`src/rtl/vga_coord_pkg.sv`:
```
// Shared constants for the VGA coordinate tracker: default 640x480@60 timing,
// counter widths, sync polarity encoding and an elaboration range helper.
package vga_coord_pkg;

  localparam int H_W_DEF      = 11;
  localparam int V_W_DEF      = 11;

  localparam int H_BACK_DEF   = 48;
  localparam int H_ACTIVE_DEF = 640;
  localparam int V_BACK_DEF   = 33;
  localparam int V_ACTIVE_DEF = 480;

  localparam bit SYNC_POL_LOW  = 1'b0;
  localparam bit SYNC_POL_HIGH = 1'b1;

  // The all-ones code is the saturation marker, so the window must end below it.
  function automatic bit span_fits(input int span, input int width);
    return span < ((2 ** width) - 1);
  endfunction

endpackage : vga_coord_pkg

```
`src/rtl/vga_sync_edge.sv`:
```
// Sync polarity normalisation plus a one-cycle history register, giving the
// asserted sense and the first-deasserted-sample strobe of one sync input.
module vga_sync_edge
  import vga_coord_pkg::*;
#(
  parameter bit SYNC_POL = SYNC_POL_LOW
) (
  input  logic clk,
  input  logic rst_n,
  input  logic sync_i,
  output logic as_o,
  output logic fall_o
);

  logic as_q;

  assign as_o   = (sync_i == SYNC_POL);
  assign fall_o = as_q & ~as_o;

  // NOTE: registers are written with <= so every flop samples the pre-edge
  // value; blocking assignments here would create order-dependent races.
  always_ff @(posedge clk or negedge rst_n) begin
    if (!rst_n) begin
      as_q <= 1'b0;
    end else begin
      as_q <= as_o;
    end
  end

endmodule : vga_sync_edge

```
`src/rtl/vga_sync_coord_tracker.sv`:
```
// Recovers active-window pixel coordinates from a running HSYNC/VSYNC pair.
// Optional build macro VGA_COORD_SYNC_LOST_EN adds a registered sync_lost flag.
module vga_sync_coord_tracker
  import vga_coord_pkg::*;
#(
  parameter int H_W      = H_W_DEF,
  parameter int V_W      = V_W_DEF,
  parameter int H_BACK   = H_BACK_DEF,
  parameter int H_ACTIVE = H_ACTIVE_DEF,
  parameter int V_BACK   = V_BACK_DEF,
  parameter int V_ACTIVE = V_ACTIVE_DEF,
  parameter bit SYNC_POL = SYNC_POL_LOW
) (
  input  logic           clk,
  input  logic           rst_n,
  input  logic           HSYNC_Sig,
  input  logic           VSYNC_Sig,
  output logic [H_W-1:0] x_sig,
  output logic [V_W-1:0] y_sig,
  output logic           active,
  output logic           line_start,
  output logic           frame_start,
  output logic           sync_lost
);

  if (!span_fits(H_BACK + H_ACTIVE, H_W)) begin : g_h_span_err
    $error("vga_sync_coord_tracker: H_BACK+H_ACTIVE does not fit below 2**H_W-1");
  end
  if (!span_fits(V_BACK + V_ACTIVE, V_W)) begin : g_v_span_err
    $error("vga_sync_coord_tracker: V_BACK+V_ACTIVE does not fit below 2**V_W-1");
  end

  localparam logic [H_W-1:0] H_MAX   = '1;
  localparam logic [V_W-1:0] V_MAX   = '1;
  localparam logic [H_W-1:0] H_START = H_W'(H_BACK);
  localparam logic [H_W-1:0] H_STOP  = H_W'(H_BACK + H_ACTIVE);
  localparam logic [V_W-1:0] V_START = V_W'(V_BACK);
  localparam logic [V_W-1:0] V_STOP  = V_W'(V_BACK + V_ACTIVE);

  logic           hs_as;
  logic           hs_fall;
  logic           vs_as;
  logic [H_W-1:0] h_cnt_q, h_cnt_d;
  logic [V_W-1:0] v_cnt_q, v_cnt_d;
  logic           act_h, act_v;

  vga_sync_edge #(
    .SYNC_POL (SYNC_POL)
  ) u_hs_edge (
    .clk    (clk),
    .rst_n  (rst_n),
    .sync_i (HSYNC_Sig),
    .as_o   (hs_as),
    .fall_o (hs_fall)
  );

  // Vertical timing only needs the level, never an edge.
  assign vs_as = (VSYNC_Sig == SYNC_POL);

  always_comb begin
    // NOTE: the hold value is assigned first so every path drives h_cnt_d;
    // a missing default branch would infer a latch.
    h_cnt_d = h_cnt_q;
    if (hs_as) begin
      h_cnt_d = '0;
    end else if (h_cnt_q != H_MAX) begin
      h_cnt_d = h_cnt_q + H_W'(1);
    end
  end

  // Vsync wins over a coincident hsync fall so the frame restarts cleanly.
  always_comb begin
    v_cnt_d = v_cnt_q;
    if (vs_as) begin
      v_cnt_d = '0;
    end else if (hs_fall && (v_cnt_q != V_MAX)) begin
      v_cnt_d = v_cnt_q + V_W'(1);
    end
  end

  // NOTE: counters reset to all-ones (saturated), not zero, so the window
  // stays closed until a real vsync and hsync have been seen.
  always_ff @(posedge clk or negedge rst_n) begin
    if (!rst_n) begin
      h_cnt_q <= H_MAX;
      v_cnt_q <= V_MAX;
    end else begin
      h_cnt_q <= h_cnt_d;
      v_cnt_q <= v_cnt_d;
    end
  end

  assign act_h  = (h_cnt_q >= H_START) && (h_cnt_q < H_STOP);
  assign act_v  = (v_cnt_q >= V_START) && (v_cnt_q < V_STOP);
  assign active = act_h && act_v;

  assign x_sig       = active ? (h_cnt_q - H_START) : '0;
  assign y_sig       = active ? (v_cnt_q - V_START) : '0;
  assign line_start  = active && (h_cnt_q == H_START);
  assign frame_start = line_start && (v_cnt_q == V_START);

`ifdef VGA_COORD_SYNC_LOST_EN
  logic sync_lost_q, sync_lost_d;
  logic h_hit, v_hit;

  // Set on the edge a counter first saturates, so a sync that clears the flag
  // is not immediately overridden by a counter that was already parked.
  assign h_hit = (h_cnt_d == H_MAX) && (h_cnt_q != H_MAX);
  assign v_hit = (v_cnt_d == V_MAX) && (v_cnt_q != V_MAX);

  always_comb begin
    sync_lost_d = sync_lost_q;
    if (hs_as || vs_as) begin
      sync_lost_d = 1'b0;
    end else if (h_hit || v_hit) begin
      sync_lost_d = 1'b1;
    end
  end

  always_ff @(posedge clk or negedge rst_n) begin
    if (!rst_n) begin
      sync_lost_q <= 1'b1;
    end else begin
      sync_lost_q <= sync_lost_d;
    end
  end

  assign sync_lost = sync_lost_q;
`else
  assign sync_lost = 1'b0;
`endif

endmodule : vga_sync_coord_tracker

```
`config.mk`:
```
export PLATFORM = ihp-sg13g2
export DESIGN_NAME = vga_sync_coord_tracker
export DESIGN_NICKNAME = d
export VERILOG_FILES = /design/src/rtl/vga_coord_pkg.sv /design/src/rtl/vga_sync_edge.sv /design/src/rtl/vga_sync_coord_tracker.sv
export SDC_FILE = /design/constraint.sdc
export NUM_CORES = 1
export LEC_CHECK = 0
export ABC_AREA = 1
export BUFFER_PORTS_ARGS = -buffer_cell sg13g2_buf_2
export CAP_MARGIN = 15
export CORE_UTILIZATION = 61
export DETAILED_ROUTE_END_ITERATION = 10
export GPL_ROUTABILITY_DRIVEN = 1
export PLACE_DENSITY = 0.87
export RECOVER_POWER = 25
export SYNTH_ARGS = -nofsm -noshare
export SYNTH_HDL_FRONTEND = slang
export SYNTH_SLANG_ARGS = --single-unit
```
`constraint.sdc`:
```
create_clock -name clk -period 2.75 [get_ports clk]
set_input_delay 0.1375 -clock clk [delete_from_list [all_inputs] [get_ports clk]]
set_output_delay 0.1375 -clock clk [all_outputs]
set_load 0.05 [all_outputs]
```
[Word-level counts from Yosys, hierarchy flattened]
Cells that the tools add are included.
Operators by class
  eq/ne operators: 6
  bitwise gates (word level): 2
  reductions and logical operators: 6
  add/sub/neg operators: 4
  $lt $le $gt $ge: 4
  multiplexer cells: 6
Operators with widths (count)
  2-to-1 mux 11 bit: 6
  adder 11 x 1 -> 11 bit, second input constant: 2
  == test 11 x 6 -> 1 bit, second input constant: 2
  greater-or-equal comparator 11 x 6 -> 1 bit, second input constant: 2
  less-than comparator 11 x 10 -> 1 bit, second input constant: 2
  != test 11 bit, second input constant: 2
  subtractor 11 x 6 -> 11 bit, second input constant: 2
  logical AND 1 bit: 6
  != test 2 x 1 -> 1 bit, second input constant: 2
  AND 1 bit: 1
  inverter 1 bit: 1
Word-level totals
  word-level logic and storage cells: 31
  flip-flop bits (word level): 23

[Depth between registers and ports, before layout]
Gate-level depths: netlist (run 1).
  depth after elaboration: 5
  depth in mapped cells: 10
  gate-level depth less buffers: 9

[By module]
A second synthesis (run 1) with hierarchy kept.
Second synthesis, totals
  cells, all modules: 222
  area, all modules: 2806.9 um2
By module, submodules not included
  vga_sync_coord_tracker: cells an instance 218, sequential area each 1077.8 um2, area each 2734.3 um2, times used 1
  vga_sync_edge: cells an instance 4, sequential area each 49.0 um2, area each 72.6 um2, times used 1

[Least setup slack after synthesis (run 1)]
No wires, ideal clock.
  path kind: reg2out
  start point: register v_cnt_q[1]
  end point: output port y_sig[5]
  data required time: 2612 ps
  path buffers: 1
  arrival time: 1639 ps
  stages on the path, launching flop included: 10
  slack: 974 ps
  path through: dfrbpq_1 > nand3_1 > nor4_2 > inv_1 > o21ai_1 > nand2_1 > nor2_2 > inv_4 > buf_8 > nor3_1
On the way
  word-level cells in the longest chain between the ends: 4
  elaborated cells on any way between the ends: 6
  classes of those cells: add/sub: 1; order compare: 2; mux: 1; reduce/logical: 2
RTL lines
  from (decl): RTL line vga_sync_coord_tracker.sv:44  | logic [V_W-1:0] v_cnt_q, v_cnt_d;
  from (signal assigned): RTL line vga_sync_coord_tracker.sv:89  | v_cnt_q <= v_cnt_d;
  greater-or-equal comparator 11 x 6 -> 1 bit or less-than comparator 11 x 10 -> 1 bit (tied branches): RTL line vga_sync_coord_tracker.sv:94  | assign act_v = (v_cnt_q >= V_START) && (v_cnt_q < V_STOP);
  logical AND 1 bit (*): RTL line vga_sync_coord_tracker.sv:94
  logical AND 1 bit (*): RTL line vga_sync_coord_tracker.sv:95  | assign active = act_h && act_v;
  named net active: RTL line vga_sync_coord_tracker.sv:20  | output logic active,
  2-to-1 mux 11 bit (*): RTL line vga_sync_coord_tracker.sv:98  | assign y_sig = active ? (v_cnt_q - V_START) : '0;
  to (decl): RTL line vga_sync_coord_tracker.sv:19  | output logic [V_W-1:0] y_sig,
The timed path passes the listed nets; every way through them passes the cells marked *.

[Final worst setup path (run 1)]
  start point: register v_cnt_q[1]
  end point: output port x_sig[9]
On the way
  word-level cells in the longest chain between the ends: 4
  elaborated cells on any way between the ends: 5
  classes of those cells: order compare: 2; mux: 1; reduce/logical: 2
RTL lines
  greater-or-equal comparator 11 x 6 -> 1 bit or less-than comparator 11 x 10 -> 1 bit (tied branches): RTL line vga_sync_coord_tracker.sv:94
  logical AND 1 bit (*): RTL line vga_sync_coord_tracker.sv:94
  logical AND 1 bit (*): RTL line vga_sync_coord_tracker.sv:95
  2-to-1 mux 11 bit (*): RTL line vga_sync_coord_tracker.sv:97  | assign x_sig = active ? (h_cnt_q - H_START) : '0;
  to (decl): RTL line vga_sync_coord_tracker.sv:18  | output logic [H_W-1:0] x_sig,
Every way passes the cells marked *; elsewhere a longest branch is shown, timed or not.

==> impl_metrics.yaml, run 1 <==
outcome:
  status: "finished clean"
timing:
  finalCritPeriodShare_pct: 71.4
  fin_crit_ps: 1960
  tns_ps: 0
  skew_ps: 7.35
  slew_headroom_pct: 82.5
  fanout_violations: 0
  final-hold-violation-count: 0
  grt_setup_unrepaired: "no"
  fmax_mhz: 509
  setup_viol: 0
  slew_viol_final: 0
  worst_slew_pin_slew_ps: 438
placed_design:
  gp_congestion: 0.474
  port_buffers: 25
  dp.cells: 244
  dp_hpwl_mm: 4.00
yosys:
  synthCells: 217
  synth.cell_area_mm2: 0.00283
  seq_area_frac_synth_pct: 39.8
  synth-seq-cells: 23
  yosys.cell_types.count: 31
  avgSynthCellArea_um2: 13.1
  ys_warn_count: 1
clock_network:
  clk_pin_slew_ps: 60
  ctsLongestPathBuffers: 2
  cts_resized: 0
  cts_tree: "done"
  postCtsSetupBuffers: 0
  cts-root-buf: "buf_2"
  cts_buffers: 5
  htreeDepth: 2
  clock_latency_ps: 210
  cts-hold-fix-buffers: 0
  clkSinkCount: 23
floorplanning:
  die_area_mm2: 0.0106
  core-area_mm2: 0.00435
  start_util_pct: 65.1
  num_rows: 17
  ios: 30
  dieWidth_um: 103
  taps: 0
  fp.dieH_um: 103
routing:
  dr_wl_metal4_um: 113
  wl_metal2_mm: 2.63
  drt_iter0_markers: 77
  via_per_inst: 5.79
  wl_mm: 5.03
  ant_nets: 0
  dr_wl_metal3_mm: 2.28
  dr.pass1.iters: 4
  via_count: 1447
  drc: 0
  routedWlPerCell_um: 20.1
grt:
  grt_overflow_total: 0
  grt_pass1_wl_mm: 8.34
  grt_max_degree: 9
  grt_pass1_vias: 1428
  track_usage_pct: 7.01
  antenna_found_initial: 0
cells_and_area:
  layout-drive-gt1-share_pct: 21.2
  antennaDiodeCount: 0
  finish.net_count: 255
  stdcell_count: 250
  areaGrowthSynthToFinish_pct: 8.71
critical_path:
  max_stage_delay_ps: 290
  crit_slowest_cell: "nand3_1"
  path_buf_inv: 4
  path_cells: "nand3_1 -> nor3_2 -> nor2_2 -> nor2_1 -> inv_1 -> o21ai_1 -> nor2_2 -> inv_4 -> buf_1 -> nor2_1 -> buf_2"
  start_kind: "flip-flop"
  crit_type: "reg2out"
  rrSetupSlack_ps: 1070
  cp_max_fo: 8
  crit_path_end_kind: "output port"
  r2r_end: "v_cnt_q[4]"
  critical_path_arrival_ps: 1830
  r2r_cells: 8
  required_ps: 2610
  cpLargestDelayFamily: "simple AND/OR/NAND/NOR gates"
  regToRegStartpoint: "v_cnt_q[0]"
power_and_ir_drop:
  powerDensity_mw_per_mm2: 198
  power_uw: 611
  leakagePower_uw: 0.0932
  vdd_ir_drop_max_v: 0.00215
job:
  cap_violations: 0
min_path:
  hold_depth: 2
  min_from: "VSYNC_Sig"
  worstHoldPathType: "in2reg"
  holdPathEnd: "v_cnt_q[2]"
how the worst max path moves through the flow:
stage,from,endpoint,slack [ps],cells after the start
floorplan,v_cnt_q[1],y_sig[5],970,9
global placement,v_cnt_q[1],x_sig[9],1060,11
detailed placement,v_cnt_q[0],x_sig[9],1040,11
CTS,v_cnt_q[1],x_sig[9],800,11
global route,v_cnt_q[1],x_sig[4],580,11
finish,v_cnt_q[1],x_sig[9],790,11
through the flow:
stage | setup WS, ps | utilization (%) | cell area (µm²) | hold slack [ps]
floorplan | 974 | - | 2850 | 235
detailed placement | 1040 | 69.7 | 3030 | 315
finish | 787 | 70.8 | 3080 | 145
CTS | 800 | 70.9 | 3080 | 116
global route | 585 | 70.8 | 3080 | 121
global placement | 1060 | 69.7 | 3030 | 315
state kept, by name, summed over array words and instances, names as in the netlist:
signal          flops
h_cnt_q            11
v_cnt_q            11
u_hs_edge.as_q      1
layout by cell type, fill, tap and decap left out:
master,n
nand2b_2,1
nor2_2,10
a22oi_1,3
inv_4,1
a21oi_1,14
dfrbpq_1,23
nor2b_1,3
xnor2_1,5
nor4_2,1
nand2_2,5
nor3_1,4
a21oi_2,1
nor2_1,21
nand4_1,4
a21o_1,1
nand2_1,36
nand3_1,24
or2_1,1
inv_1,27
nand2b_1,1
inv_2,3
buf_1,10
buf_2,28
o21ai_1,13
nor4_1,1
or4_1,1
and2_1,1
tielo,4
nor3_2,3
kinds of logic (layout without fill, tap and decap cells):
group | count (synthesis) | in the layout | synth area share [%]
other cells | 1 | 4 | 0.256
compound gates | 32 | 32 | 10.8
xor+xnor | 5 | 5 | 2.56
simple gates | 117 | 117 | 36.7
flops | 23 | 23 | 39.8
buf+inv | 39 | 69 | 9.93
report_power, final:
group | switching, µW | internal, µW | total (µW)
clock network | 69.8 | 37.5 | 107
registers | 11.5 | 428 | 440
logic | 42.6 | 20.9 | 63.6
total | 124 | 487 | 611
synthesized netlist by cell type, drive strengths merged:
| master | instances | area [µm²] |
|---|---|---|
| nand2b | 2 | 23.6 |
| tielo | 1 | 7.26 |
| a21o | 1 | 12.7 |
| or4 | 1 | 14.5 |
| nand3 | 24 | 218 |
| dfrbpq | 23 | 1130 |
| nor2 | 31 | 261 |
| nand4 | 4 | 43.5 |
| and2 | 1 | 9.07 |
| xnor2 | 5 | 72.6 |
| a22oi | 3 | 32.5 |
| buf | 9 | 107 |
| nand2 | 41 | 316 |
| or2 | 1 | 9.07 |
| nor4 | 2 | 32.7 |
| inv | 30 | 174 |
| nor3 | 7 | 85.3 |
| nor2b | 3 | 27.2 |
| o21ai | 13 | 118 |
| a21oi | 15 | 142 |
routing by layer:
layer	share of wire [%]	vias up	GRT usage, %
Metal5	0	-	0
Metal4	2.2	0	0
Metal3	45	28	10.9
Metal2	52	636	18.1
Metal1	-	783	-
layout make-up:
type | instances | area (µm²)
inverters | 30 | 174
clock buffers | 5 | 45.4
clock inverters | 1 | 5.44
repair buffers | 33 | 281
tie cells | 4 | 29.0
multi-input cells | 154 | 1420
flip-flops and latches | 23 | 1130
fillers | 228 | 1270
(Power assumes the default switching activity.)
==> run 2, diff against run 1 <==
--- a/config.mk
+++ b/config.mk
@@ -8,10 +8,10 @@
 export ABC_AREA = 1
 export BUFFER_PORTS_ARGS = -buffer_cell sg13g2_buf_2
 export CAP_MARGIN = 15
-export CORE_UTILIZATION = 61
+export CORE_UTILIZATION = 57
 export DETAILED_ROUTE_END_ITERATION = 10
 export GPL_ROUTABILITY_DRIVEN = 1
-export PLACE_DENSITY = 0.87
+export PLACE_DENSITY = 0.82
 export RECOVER_POWER = 25
 export SYNTH_ARGS = -nofsm -noshare
 export SYNTH_HDL_FRONTEND = slang
==> constraint.sdc (replaced) <==
create_clock -name clk -period 2 [get_ports clk]
set_input_delay 0.1 -clock clk [delete_from_list [all_inputs] [get_ports clk]]
set_output_delay 0.1 -clock clk [all_outputs]
set_load 0.05 [all_outputs]
==> impl_metrics.yaml, run 2 (synthesis gave the netlist of run 1 again) <==
cells_and_area:
  stdcell_area_mm2: 0.00314
  nFillCells: 258
  reg.largest.list: "h_cnt_q: 11 flops, v_cnt_q: 11 flops, u_hs_edge.as_q: 1 flops"
  layout-drive-gt1-share_pct: 21.3
  finish.net_count: 258
  antennaDiodeCount: 0
  areaGrowthSynthToFinish_pct: 10.7
  layout_common_cells: "nand2_1, inv_1, nand3_1"
  final_common_cell: "nand2_1"
floorplanning:
  taps: 0
  die_area_mm2: 0.0111
  num_rows: 18
  core-area_mm2: 0.00477
  dieWidth_um: 105
  ios: 30
  start_util_pct: 59.4
  fp.dieH_um: 105
outcome:
  status: "finished clean"
grt:
  grt_use_metal2_pct: 16.4
  use_metal3_pct: 10.7
  grt_max_degree: 9
  track_usage_pct: 6.62
  grt.metal4_usage_pct: 0
  grt_pass1_wl_mm: 8.10
  top_usage_layer: "Metal2"
  grt_overflow_total: 0
  grt_pass1_vias: 1424
  antenna_found_initial: 0
critical_path:
  crit_path_end_kind: "output port"
  cp_max_fo: 8
  start_kind: "flip-flop"
  required_ps: 1900
  crit_slowest_cell: "dfrbpq_1"
  max_stage_delay_ps: 240
  critical_path_arrival_ps: 1620
  cpLargestDelayFamily: "buffers and inverters"
  crit_type: "reg2out"
  path_buf_inv: 5
  path_cells: "nand3_1 -> buf_4 -> nor3_2 -> nor2_2 -> nor2_1 -> inv_1 -> o21ai_1 -> nor2_2 -> inv_4 -> buf_1 -> nor2_1 -> buf_2"
routing:
  via_count: 1454
  wl_mm: 5.01
  drt_iter0_markers: 60
  dr.pass1.iters: 4
  via_per_inst: 5.75
  drc: 0
  routedWlPerCell_um: 19.8
  ant_nets: 0
placed_design:
  dp_hpwl_mm: 3.92
  gp_congestion: 0.491
  port_buffers: 25
  dpl_cell_area_mm2: 0.00304
power_and_ir_drop:
  powerDensity_mw_per_mm2: 285
  leakagePower_uw: 0.117
  vdd_ir_drop_max_v: 0.00400
  power_uw: 892
clock_network:
  clk_pin_slew_ps: 50
  clkSinkCount: 23
  clock_latency_ps: 190
  htreeDepth: 2
  cts-root-buf: "buf_4"
  cts_buffers: 5
  cts_tree: "done"
  cts_resized: 0
  ctsLongestPathBuffers: 2
timing:
  fmax_mhz: 582
  grt_setup_unrepaired: "no"
  final-hold-violation-count: 0
  fanout_violations: 0
  slew_viol_final: 0
  slew_headroom_pct: 89.8
  fin_crit_ps: 1720
  tns_ps: 0
  holdWs_ps: 95.8
  skew_ps: 2.99
  worst_slew_pin_slew_ps: 256
  setup_viol: 0
  finalCritPeriodShare_pct: 86.0
job:
  cap_violations: 0
min_path:
  worstHoldPathType: "in2reg"
-- run 2: what timing repair did --
item                                    in CTS  in global routing
setup buffers                                0                  2
hold endpoints to repair                     0                  0
hold buffers                                 0                  0
endpoints found under the setup margin       0                  2
-- run 2: metal layers --
layer	routed length (µm)	part of all wire, %	vias up
Metal1	-	-	788
Metal2	2460	49	633
Metal3	2390	48	33
Metal4	159	3.2	0
Metal5	0	0	-
-- run 2: where the power goes --
part,total [µW],switching [µW],internal (µW)
combinational,90.3,58.6,31.6
clock,195,101,93.7
sequential,607,15.6,592
-- run 2: final timing paths --
check | startpoint | end | slack (ps) | cells after the start
max in group asynchronous | rst_n | h_cnt_q[2] | 1370 | 3
worst max register to register | h_cnt_q[0] | h_cnt_q[5] | 600 | 10
worst max-delay path | v_cnt_q[0] | x_sig[9] | 280 | 12
min in group asynchronous | rst_n | v_cnt_q[9] | 150 | 1
worst min register to register | v_cnt_q[8] | v_cnt_q[8] | 320 | 2
worst min-delay path | VSYNC_Sig | v_cnt_q[10] | 100 | 2
-- run 2: area by class of cell --
cell class | count | area, µm² | area share (%)
Clock buffer | 5 | 72.6 | 2.31
Sequential cell | 23 | 1130 | 35.9
Inverter | 30 | 174 | 5.56
Multi-Input combinational cell | 154 | 1420 | 45.2
Timing Repair Buffer | 36 | 310 | 9.90
Clock inverter | 1 | 5.44 | 0.174
Tie cell | 4 | 29.0 | 0.926
-- run 2: stage by stage --
stage,setup slack [ps],std cells,utilization [%]
floorplan,261,220,-
global placement,477,245,63.7
detailed placement,411,245,63.7
CTS,191,251,65.4
global route,114,253,65.8
finish,281,253,65.8
-- run 2: worst register-to-register path: stages, from the launching register on --
cell and delay, ps:
dfrbpq_1 210, nor2_1 140, nand2b_2 100, nor2_2 130, nand2_2 100, nor2_1 110, nand2_2 90, nor2_2 80
buf_1 180, nand2_1 80, and2_1 70
